<file path="config.mk">
export PLATFORM = ihp-sg13g2
export DESIGN_NAME = ram_stream_loader
export DESIGN_NICKNAME = d
export VERILOG_FILES = /design/src/rtl/ram_stream_loader.sv
export SDC_FILE = /design/constraint.sdc
export NUM_CORES = 1
export LEC_CHECK = 0
export BUFFER_PORTS_ARGS = -buffer_cell sg13g2_buf_2
export CAP_MARGIN = 10
export CORE_UTILIZATION = 25
export DETAILED_ROUTE_END_ITERATION = 7
export PLACE_DENSITY = 0.51
export SLEW_MARGIN = 20
export SYNTH_ARGS = -nofsm -noshare
export SYNTH_HDL_FRONTEND = slang
export SYNTH_SLANG_ARGS = --single-unit
</file>
<file path="constraint.sdc">
create_clock -name clock -period 3.9 [get_ports clock]
set_input_delay 0.39 -clock clock [delete_from_list [all_inputs] [get_ports clock]]
set_output_delay 0.39 -clock clock [all_outputs]
set_load 0.05 [all_outputs]
</file>
<file path="src/rtl/ram_stream_loader.sv">
// ram_stream_loader: packs a byte stream, or zero-fills, into one of
// several word-wide RAM write ports under a simple command handshake.
module ram_stream_loader #(
  parameter  int NUM_CHANNELS = 3,
  parameter  int ADDR_WIDTH   = 10,
  parameter  int WORD_BYTES   = 1,
  localparam int DATA_WIDTH   = 8 * WORD_BYTES,
  localparam int CH_W  = (NUM_CHANNELS > 1) ? $clog2(NUM_CHANNELS) : 1,
  localparam int LEN_W = ADDR_WIDTH + 1
) (
  input  logic                    clock,
  input  logic                    resetN,
  input  logic                    cmd_valid,
  output logic                    cmd_ready,
  input  logic [CH_W-1:0]         cmd_chan,
  input  logic                    cmd_mode,
  input  logic [LEN_W-1:0]        cmd_len,
  input  logic                    cmd_abort,
  input  logic                    s_valid,
  output logic                    s_ready,
  input  logic [7:0]              s_data,
  output logic [NUM_CHANNELS-1:0] wr_en,
  output logic [ADDR_WIDTH-1:0]   wr_addr,
  output logic [DATA_WIDTH-1:0]   wr_data,
  output logic                    busy,
  output logic                    done,
  output logic                    err,
  output logic [LEN_W-1:0]        words_written
);

  localparam int LANE_W = (WORD_BYTES > 1) ? $clog2(WORD_BYTES) : 1;
  localparam logic [LANE_W-1:0] LAST_LANE = LANE_W'(WORD_BYTES - 1);
  localparam logic [LEN_W-1:0] MAX_LEN = LEN_W'(2 ** ADDR_WIDTH);
  localparam logic [NUM_CHANNELS-1:0] ONE = NUM_CHANNELS'(1);

  typedef enum logic [1:0] {IDLE, LOAD, FILL, DONE} state_t;

  state_t                state;
  logic [CH_W-1:0]       chan;
  logic [LEN_W-1:0]      len;
  logic [LANE_W-1:0]     lane;
  logic [DATA_WIDTH-1:0] word_buf;
  logic [DATA_WIDTH-1:0] word_next;
  logic [LEN_W-1:0]      ww_next;
  logic                  cmd_fire;
  logic                  byte_fire;
  logic                  word_last;
  logic                  chan_bad;
  logic                  len_bad;
  logic                  all_written;

  assign cmd_ready   = (state == IDLE);
  assign busy        = (state != IDLE);
  assign cmd_fire    = cmd_valid && cmd_ready;
  assign byte_fire   = s_valid && s_ready;
  assign word_last   = (lane == LAST_LANE);
  assign ww_next     = words_written + LEN_W'(1);
  assign chan_bad    = int'(cmd_chan) >= NUM_CHANNELS;
  assign len_bad     = cmd_len > MAX_LEN;
  assign all_written = (words_written == len);

  // Incoming byte merged into its little-endian lane
  always_comb begin
    word_next = word_buf;
    word_next[int'(lane)*8 +: 8] = s_data;
  end

  always_ff @(posedge clock or negedge resetN) begin
    if (!resetN) begin
      state         <= IDLE;
      chan          <= '0;
      len           <= '0;
      lane          <= '0;
      word_buf      <= '0;
      s_ready       <= 1'b0;
      wr_en         <= '0;
      wr_addr       <= '0;
      wr_data       <= '0;
      done          <= 1'b0;
      err           <= 1'b0;
      words_written <= '0;
    end else begin
      wr_en <= '0;
      case (state)
        IDLE: begin
          if (cmd_fire) begin
            chan          <= cmd_chan;
            len           <= cmd_len;
            lane          <= '0;
            words_written <= '0;
            if (chan_bad || len_bad) begin
              state <= DONE;
              done  <= 1'b1;
              err   <= 1'b1;
            end else if (cmd_len == '0) begin
              state <= DONE;
              done  <= 1'b1;
            end else if (cmd_mode) begin
              state <= FILL;
            end else begin
              state   <= LOAD;
              s_ready <= 1'b1;
            end
          end
        end
        LOAD: begin
          if (cmd_abort || all_written) begin
            state   <= DONE;
            done    <= 1'b1;
            s_ready <= 1'b0;
            lane    <= '0;
          end else if (byte_fire) begin
            word_buf <= word_next;
            if (word_last) begin
              lane          <= '0;
              wr_en         <= ONE << chan;
              wr_addr       <= words_written[ADDR_WIDTH-1:0];
              wr_data       <= word_next;
              words_written <= ww_next;
              if (ww_next == len) s_ready <= 1'b0;
            end else begin
              lane <= lane + LANE_W'(1);
            end
          end
        end
        FILL: begin
          if (cmd_abort || all_written) begin
            state <= DONE;
            done  <= 1'b1;
          end else begin
            wr_en         <= ONE << chan;
            wr_addr       <= words_written[ADDR_WIDTH-1:0];
            wr_data       <= '0;
            words_written <= ww_next;
          end
        end
        DONE: begin
          state <= IDLE;
          done  <= 1'b0;
          err   <= 1'b0;
        end
        default: state <= IDLE;
      endcase
    end
  end

endmodule

</file>
* Yosys cells after proc, flatten, opt, wreduce, memory -nomap -nowiden
Index checks and enable logic that the tools add are counted.
W data, S select, Z words.
** Operators by class
- $add $sub $neg :: 3
- Order comparisons :: 2
- Eq/ne operators :: 19
- Shift-type cells :: 3
- Mux-type cells :: 50
- Bitwise logic cells :: 1
- Reduce and logical (&&, ||, !) cells :: 21
** Operators by type and width (count)
- $mux W11 :: 5
- $mux W10 :: 4
- $neg A4 Y33 :: 1
- $pmux W11 S3 :: 1
- $shift A8 B33 Y8 const A :: 1
- $shiftx A8 B33 Y8 :: 1
- $mux W8 :: 4
- $eq A11 B11 Y1 :: 2
- $pmux W10 S2 :: 1
- $mux W1 :: 18
- $pmux W8 S2 :: 1
- $ne A2 B2 Y1 const B :: 7
- $mux W3 :: 4
- $reduce_and A3 Y1 :: 4
- $add A11 B1 Y11 const B :: 1
- $gt A11 B11 Y1 const B :: 1
- $logic_not A11 Y1 :: 1
- $mux W2 :: 5
- $ne A3 B3 Y1 const B :: 3
- $bwmux W8 :: 1
- $reduce_and A8 Y1 :: 1
- $reduce_bool A2 Y1 :: 4
- $ne A2 B1 Y1 const B :: 3
- $pmux W1 S2 :: 3
- 18 further kinds :: 22
** Word-level totals
- Register bits :: 59
- Input bits :: 27
- Output and inout port bits :: 37
- Logic and storage cells :: 111

* Depth between registers and ports, before layout
Gate-level depths: netlist of the first run.
- Depth in word-level cells :: 7
- Gate-level depth with buffers :: 8

* Worst setup path after synthesis of the first run
OpenSTA, ideal clock, no wires.
- Kind :: flip-flop to flip-flop
- Start :: register words_written[2]
- End :: register wr_addr[8]
- Arrival :: 1340 ps
- Data required time :: 3776 ps
- Path slack :: 2436 ps
- Stages on the path, launching flop included :: 8
- Clock period less this slack :: 1464 ps
- Path through :: dfrbpq_1 -> xor2_1 -> nor4_2 -> nand4_1 -> nand3_1 -> buf_4 -> buf_8 -> mux2_1
** On the way
- Cells in the longest elaborated chain, start to end :: 4
** Ends and longest elaborated chain
- from (decl) :: RTL line 28 : output logic [LEN_W-1:0] words_written
- from (signal assigned) :: RTL line 119 : words_written <= ww_next;
- from (signal assigned) :: RTL line 134 : words_written <= ww_next;
- $eq A11 B11 Y1 (*) :: RTL line 60 : assign all_written = (words_written == len);
- $logic_or A1 B1 Y1 (*) :: RTL line 107, 127
- $ne A2 B2 Y1 (no source line)
- $reduce_and A5 Y1 (no source line) (*)
- to (signal assigned) :: RTL line 117 : wr_addr <= words_written[ADDR_WIDTH-1:0];
- to (signal assigned) :: RTL line 132 : wr_addr <= words_written[ADDR_WIDTH-1:0];
- to (decl) :: RTL line 23 : output logic [ADDR_WIDTH-1:0] wr_addr,
Mark *: on every way between the ends. The rest lies on a longest branch, timed or not.
A chain may end at the register's enable or synchronous reset.

* Final worst setup path of the first run
- Start :: register words_written[2]
- End :: register wr_addr[4]
The elaborated chain is that of the path after synthesis.

==> flow_summary.ini, run 1 <==
[pwr]
finalPower_uw = 1880
seqPwrFrac_pct = 52.9
vdd_ir_drop_max_v = 0.00300
switchingPower_uw = 559
power_leakage_uw = 0.843
p_sw_share_pct = 29.8
powerDensity_nw_per_um2 = 330
p_clk_share_pct = 16.1
cellInternalPower_uw = 1320
comb_power_share_pct = 31.0

[sta]
fin_crit_sh_pct = 46.8
min_period_ns = 1.82
tns_ns = 0
rsz0062_at_grt = false
drv_fanout = 0
tightest_slew_ns = 0.513
slew_headroom_pct = 79.5
fin_skew_ns = 0.00234
fmax_mhz = 548
hold_viol = 0
setup-violations-final = 0
final_max_slew_viol_count = 0

[routing]
postRouteAntennaNets = 0
wl_um = 10700
first_pass_iters = 4
route.metal4.wl_um = 84
drt-metal2-wl_um = 5370
drcViolationCount = 0
wl_metal3_um = 5220
wl_per_cell_um = 30.1
routed_via_density = 6.05
dr_total_vias = 2142
drtIter0Drc = 71

[finish]
drive_above_1_share_pct = 21.5
utilization_pct = 30.1
finalNonFillerCells = 354
fin_nets = 377
final_area_um2 = 5680
areaGrowthSynthToFinish_pct = 17.6
antenna_cells = 0

[placement]
dp_hpwl_um = 8620
place_area_um2 = 5440
port_buffers = 63
placedCellCount = 339
place_congestion = 0.532

[clocking]
clock-root-buffer = buf_8
cts_buffer_depth = 2
cts_made_buffers = 9
htree_levels = 3
holdBufCountCts = 0
clkLatencyLatePin_ns = 0.17
cts_tree = built
cts.sinks = 50
cts_resized = 0
cts_setup_buffers = 0
path_clk_slew_ns = 0.03

[floorplan]
start_util_pct = 25.6
die_h_um = 174
fp-row-count = 36
core_um2 = 18900
die_x_um = 174
fp.dieArea_um2 = 30300
taps = 0
io_pins = 64

[critical_path]
crit_chain = xor2_1, nor4_2, nand4_1, nand3_1, buf_1, mux2_1
max_stage_delay_ns = 0.36
crit_family = simple AND/OR/NAND/NOR gates
worstPathRequired_ns = 3.96
critPathBufInv = 1
slowest_stage = nand3_1
critPathKind = flop to flop
crit_fanout = 8
worstSetupEndpointType = flop
arrival_ns = 1.88
cp-start-kind = flop

[grt]
grt_max_degree = 9
antenna_found_initial = 0
grt_pass1_wl_um = 16700
grt_pass1_vias = 2418
grt_usage_pct = 4.92
grt-ovfl-total = 0

[synthesis]
syn_avg_cell_area_um2 = 18.2
ys_ff_latch = 50
synth_cells = 265
ys_seq_area_share_pct = 50.7
yosysUniqueCellTypes = 32
synth_fp_nets = 292
synth_area_um2 = 4830
yosys_warnings = 1

[job]
max_cap_viol_count = 0

[outcome]
status = finished, final reports clean

[worst_hold_path]
min_path_type = flop to flop
-- path summary, 6_finish.rpt --
check                      depth (start not counted)          to  slack (ns)             start
setup / recovery                                   6  wr_addr[4]        2.08  words_written[2]
hold / removal                                     1    wr_en[0]        0.26           chan[1]
setup reg to reg                                   6  wr_addr[4]        2.08  words_written[2]
hold reg to reg                                    1    wr_en[0]        0.26           chan[1]
max in group asynchronous                          4      len[3]        2.72            resetN
min in group asynchronous                          1  wr_data[0]        0.43            resetN
-- sequential cells by signal, summed over array words and instances (netlist names) --
signal,flops
len,11
words_written,11
wr_addr,10
wr_data,8
wr_en,3
chan,2
state,2
done,1
err,1
s_ready,1
-- area by class of cell --
type | instances | area (µm²)
Fill cell | 1290 | 13200
Sequential cell | 50 | 2450
Multi-Input combinational cell | 181 | 2140
Timing Repair Buffer | 84 | 724
Clock buffer | 9 | 212
Inverter | 24 | 131
Clock inverter | 6 | 32.7
-- logic make-up after synthesis --
group | Yosys count | share of synthesized area, %
compound gates | 29 | 6.12
xor+xnor | 12 | 3.61
buf+inv | 34 | 5.11
flops | 50 | 50.7
mux | 36 | 13.5
simple gates | 104 | 21.0
-- metrics by stage --
stage               setup WS [ns]  hold WS (ns)
floorplan                    2.44         0.234
global placement             2.08         0.250
detailed placement           2.05         0.252
CTS                          2.08         0.260
global route                 1.92         0.272
finish                       2.08         0.258
-- per-layer routing --
| layer | GRT usage [%] | vias up | share of wire, % |
|---|---|---|---|
| Metal5 | 0 | - | 0 |
| Metal4 | 0 | 0 | 0.79 |
| Metal3 | 8.36 | 16 | 49 |
| Metal2 | 11.7 | 981 | 50 |
| Metal1 | - | 1145 | - |
-- cells in the final DEF, fill, tap and decap left out, types with 8 or more instances in the layout --
master and count:
buf_2 63, o21ai_1 18, dfrbpq_1 50, nand2_1 11
buf_1 21, nor2_1 19, inv_1 30, nand3_1 9
xor2_1 10, mux2_1 36, and2_1 8, buf_8 9
nor3_1 10, nand4_1 12
-- power by group through the flow --
stage | Sequential (µW) | Combinational (µW) | Clock (µW)
2_1_floorplan | 1110 | 309 | 0
3_3_place_gp | 1000 | 584 | 0
3_5_place_dp | 1000 | 588 | 0
4_1_cts | 998 | 589 | 311
5_1_grt | 1010 | 634 | 330
6_report | 994 | 583 | 302
-- synth_stat cells --
master	instances	area, µm²
nor3_2	1	16.3
buf_2	2	18.1
a22oi_1	2	21.7
and3_1	2	25.4
inv_1	24	131
xnor2_1	2	29.0
nor2_1	19	138
nor2_2	1	10.9
nand2_1	11	79.8
or4_1	3	43.5
o21ai_1	18	163
nor4_1	6	65.3
or2_1	1	9.07
and2_1	8	72.6
mux2_1	36	653
dfrbpq_1	50	2450
buf_1	5	36.3
nand3b_1	1	12.7
buf_4	1	14.5
a21oi_1	2	18.1
buf_8	2	47.2
nand4_1	12	131
nor2b_1	7	63.5
nor4_2	2	43.5
xor2_1	10	145
or3_1	2	25.4
nor3_1	10	90.7
and4_1	4	58.1
nand2b_1	5	45.4
a21o_1	5	63.5
nand3_1	9	81.6
a221oi_1	2	29.0
Note: power is estimated with default switching activity, not from simulation.
==> run 2: changes to the inputs <==
Clock period 3.9 ns to 1.9 ns, I/O delays scaled along.
==> run 2 against run 1 <==
Compared with the run above: first-iteration DRC count grew 59%; clock skew grew 0.0054 ns; flip-flop and latch count is the same; power grew 110%; register-to-register slack lost 1.6 ns; critical path depth grew 2; fmax grew 24%.
==> flow_summary.ini, run 2 (synthesis results as in run 1) <==
[outcome]
status = finished, final reports clean

[finish]
largestRegisters = len: 11 flops, words_written: 11 flops, wr_addr: 10 flops
antenna_cells = 0
nFillCells = 1254
finalNonFillerCells = 358
final_area_um2 = 5720
layout_common_cells = buf_2, dfrbpq_1, mux2_1, inv_1, buf_1
layout_commonest_cell = buf_2
drive_above_1_share_pct = 21.5
fin_nets = 381
areaGrowthSynthToFinish_pct = 18.3

[critical_path]
crit_family = buffers and inverters
worst_path_most_repeated_cell = buf_1
max_stage_delay_ns = 0.22
slowest_stage = dfrbpq_1
r2r_start = words_written[1]
startpoint = words_written[1]
critPathBufInv = 3
crit_chain = buf_1, xor2_1, nor4_2, nand4_1, buf_1, buf_1, nand4_1, o21ai_1
worstPathRequired_ns = 1.96
crit_fanout = 8
critPathKind = flop to flop
cp-start-kind = flop
arrival_ns = 1.53
worstSetupEndpointType = flop

[routing]
first_pass_iters = 4
dr_total_vias = 2142
routed_via_density = 5.98
drtIter0Drc = 113
postRouteAntennaNets = 0
wl_per_cell_um = 30.2
drcViolationCount = 0
wl_um = 10800

[clocking]
holdBufCountCts = 0
cts_made_buffers = 9
cts.sinks = 50
htree_levels = 3
path_clk_slew_ns = 0.03
cts_buffer_depth = 2
clock-root-buffer = buf_8
clkLatencyLatePin_ns = 0.18
cts_tree = built
cts_setup_buffers = 0
cts_resized = 0

[sta]
fin_skew_ns = 0.00777
fin_ws_ns = 0.428
tns_ns = 0
final_max_slew_viol_count = 0
fmax_mhz = 679
fin_crit_sh_pct = 77.5
rsz0062_at_grt = false
hold_viol = 0
tightest_slew_ns = 0.398
slew_headroom_pct = 84.1
setup-violations-final = 0
min_period_ns = 1.47
drv_fanout = 0

[floorplan]
core_um2 = 18900
die_h_um = 174
die_x_um = 174
start_util_pct = 25.6
fp-row-count = 36
fp.dieArea_um2 = 30300
taps = 0
io_pins = 64

[placement]
placedCellCount = 343
place_area_um2 = 5470
dp_hpwl_um = 8490
port_buffers = 63
preCtsSetupSlack_ns = 0.434
place_congestion = 0.533

[pwr]
finalPower_uw = 3880
power_leakage_uw = 0.848
powerDensity_nw_per_um2 = 679
vdd_ir_drop_max_v = 0.00471

[worst_hold_path]
hold_start = s_data[6]
min_path_type = input port to flop

[grt]
grt_pass1_wl_um = 16700
grt_max_degree = 9
grt-ovfl-total = 0
grt_usage_pct = 4.94
antenna_found_initial = 0
grt_pass1_vias = 2384

[job]
max_cap_viol_count = 0
## run 2: changes by cell type in the layout (fill, tap and decap cells not counted)
cell	before	now
buf_1	21	24
buf_2	63	64
## run 2: final timing paths
| check | endpoint | slack, ns | cells past startpoint |
|---|---|---|---|
| max in group asynchronous | wr_addr[6] | 1.08 | 3 |
| setup / recovery | wr_data[1] | 0.43 | 8 |
| setup reg to reg | wr_data[1] | 0.43 | 8 |
| hold / removal | wr_data[6] | 0.18 | 3 |
| hold reg to reg | wr_en[0] | 0.27 | 1 |
| min in group asynchronous | wr_en[1] | 0.23 | 1 |
## run 2: where the power goes
part / switching (µW) / internal [µW]
Combinational: 731 / 480
Sequential: 164 / 1870
Clock: 277 / 358
## run 2: worst min-delay path: cells and delay by family
kind	cells	cell delay [ns]
buffers and inverters	1	0.06
AOI/OAI and AO/OA	1	0.04
and+or+nand+nor	1	0.04
## run 2: cell type report
type / count / area (µm²) / area share [%]
clock buffers: 9 / 212 / 3.71
clock inverters: 6 / 32.7 / 0.571
inverters: 24 / 131 / 2.29
multi-input cells: 181 / 2140 / 37.4
flip-flops and latches: 50 / 2450 / 42.9
repair buffers: 88 / 755 / 13.2
## run 2: layer usage
layer   vias up  global-route usage [%]  routed length [µm]
Metal1     1154                       -                   -
Metal2      966                    11.5                5500
Metal3       22                    8.50                5220
Metal4        0                  0.0448                  89
Metal5        -                       0                   0
## run 2: metrics by stage
stage,utilization [%],hold slack (ns)
finish,30.3,0.182
global route,30.3,0.174
CTS,30.3,0.171
detailed placement,29.0,0.250
global placement,29.0,0.249
floorplan,-,0.234
==> run 3: changes to the inputs <==
Settings changed: PLACE_DENSITY 0.51 to 0.52.
Clock period 1.9 ns to 1.3 ns, I/O delays scaled along.
==> run 3 against run 2 <==
Compared with the run above: die area stayed put; routed wire length is 5.5% lower; largest power group unchanged; combinational power is 59% higher; sequential share of layout area is 2.1 points lower; via count is 6.5% higher; clock power is 44% higher; fmax is 21% higher; flip-flop and latch count stayed put; core utilization is 1.8 points higher; non-clock buffer count is 30 higher; worst hold slack worse by 0.065 ns; critical path depth is 3 lower.
==> flow_summary.ini, run 3 (synthesis results as in run 1) <==
[sta]
fin_skew_ns = 0.00346
final_max_slew_viol_count = 0
fin_hold_ws_ns = 0.118
min_period_ns = 1.21
fmax_mhz = 824
tns_ns = 0
setup-violations-final = 0
fin_ws_ns = 0.0858
drv_fanout = 0
tightest_slew_ns = 0.234
hold_viol = 0
fin_crit_sh_pct = 93.4
slew_headroom_pct = 90.7
rsz0062_at_grt = true

[worst_hold_path]
holdPathEnd = len[0]
hold_start = cmd_len[0]
min_path_cells = 3
min_path_type = input port to flop

[pwr]
cellInternalPower_uw = 4080
vdd_ir_drop_max_v = 0.00643
switchingPower_uw = 1700
power_leakage_uw = 0.823
powerDensity_nw_per_um2 = 954
seqPwrFrac_pct = 50.9
comb_power_share_pct = 33.2
p_sw_share_pct = 29.4
p_clk_share_pct = 15.9

[routing]
routed_via_density = 5.88
drtIter0Drc = 90
postRouteAntennaNets = 0
dr_total_vias = 2281
wl_per_cell_um = 26.3
drcViolationCount = 0
first_pass_iters = 4
wl_um = 10200

[clocking]
cts_buffer_depth = 2
cts_tree = built
htree_levels = 3
holdBufCountCts = 0
cts.sinks = 50
clkLatencyLatePin_ns = 0.18
cts_made_buffers = 9
path_clk_slew_ns = 0.03
clock-root-buffer = buf_8

[critical_path]
crit_fanout = 6
max_stage_delay_ns = 0.28
crit_chain = xor2_1, nor4_2, and4_2, or4_1, mux2_1
arrival_ns = 1.27
crit_family = simple AND/OR/NAND/NOR gates
worstPathRequired_ns = 1.36
worstSetupEndpointType = flop
path_depth = 5
critPathKind = flop to flop
r2r_start = words_written[9]
r2r_slack_ns = 0.09
slowest_stage = and4_2
reg2regPathDepth = 5
critPathBufInv = 0
cp-start-kind = flop
r2r_end = words_written[2]

[floorplan]
taps = 0
fp-row-count = 36
io_pins = 64
fp.dieArea_um2 = 30300
core_um2 = 18900
die_h_um = 174
die_x_um = 174
start_util_pct = 25.6

[placement]
dp_hpwl_um = 8420
place_congestion = 0.482
port_buffers = 63
placedCellCount = 368
preCtsSetupSlack_ns = 0.0142

[finish]
fin_nets = 411
layout_commonest_cell = buf_2
antenna_cells = 0
layout_common_cells = buf_2, buf_1, dfrbpq_1, mux2_1, inv_1
finalNonFillerCells = 388
drive_above_1_share_pct = 27.8
largestRegisters = len: 11 flops, words_written: 11 flops, wr_addr: 10 flops
nFillCells = 1275
areaGrowthSynthToFinish_pct = 25.4

[grt]
grt_max_degree = 9
antenna_found_initial = 0
grt-ovfl-total = 0
grt_usage_pct = 4.66
grt_pass1_wl_um = 15800
grt_pass1_vias = 2400

[outcome]
status = finished, final reports clean

[job]
max_cap_viol_count = 0
-- run 3: cell count changes in the layout (fill, tap and decap cells not counted) --
cell | before | now
buf_1 | 24 | 40
dfrbpq_1 | 50 | 39
dfrbpq_2 | 0 | 11
buf_2 | 64 | 73
nor3_1 | 10 | 6
nor3_2 | 1 | 5
buf_4 | 0 | 3
buf_8 | 9 | 11
and4_1 | 4 | 3
and4_2 | 0 | 1
nor2_1 | 19 | 18
nor2_2 | 1 | 2
-- run 3: area by class of cell --
class | count | area (µm²) | area share [%]
repair buffers | 118 | 1040 | 17.2
flip-flops and latches | 50 | 2470 | 40.8
multi-input cells | 181 | 2170 | 35.8
inverters | 24 | 131 | 2.16
clock inverters | 6 | 32.7 | 0.539
clock buffers | 9 | 212 | 3.50
-- run 3: metrics by stage --
stage | util, % | total power [µW] | instance area [µm²]
final | 32.1 | 5780 | 6060
after floorplan | - | 4270 | 4860
after detailed placement | 30.3 | 4890 | 5720
after CTS | 31.6 | 5810 | 5970
after global placement | 30.3 | 4870 | 5720
after global routing | 32.1 | 6090 | 6060
-- run 3: power by group through the flow --
stage | Clock (µW) | Combinational [µW] | Sequential, µW
3_3_place_gp | 0 | 1910 | 2960
6_report | 916 | 1920 | 2940
4_1_cts | 941 | 1920 | 2950
5_1_grt | 1000 | 2100 | 2990
2_1_floorplan | 0 | 936 | 3330
3_5_place_dp | 0 | 1920 | 2970
-- run 3: timing repair --
item / CTS / global route
endpoints found under the setup margin: 0 / 27
resized for setup: 0 / 11
setup buffers: 0 / 5
-- run 3: worst max-delay path by stage --
stage                        endpoint              start  slack [ns]
finish               words_written[2]   words_written[9]        0.09
global route                  s_ready   words_written[4]       -0.01
CTS                 words_written[10]  words_written[10]       0.005
detailed placement  words_written[10]  words_written[10]        0.01
global placement    words_written[10]  words_written[10]       0.004
floorplan                  wr_addr[3]   words_written[1]      -0.003
-- run 3: routing by layer --
layer	routed length [µm]	global-route usage (%)
Metal2	5410	11.8
Metal3	4700	7.38
Metal5	0	0
Metal4	102	0
-- run 3: worst reg2reg max path, stage delays in order, from the launching register on --
cell	delay [ns]
dfrbpq_2	0.20
xor2_1	0.13
nor4_2	0.18
and4_2	0.28
or4_1	0.15
mux2_1	0.16
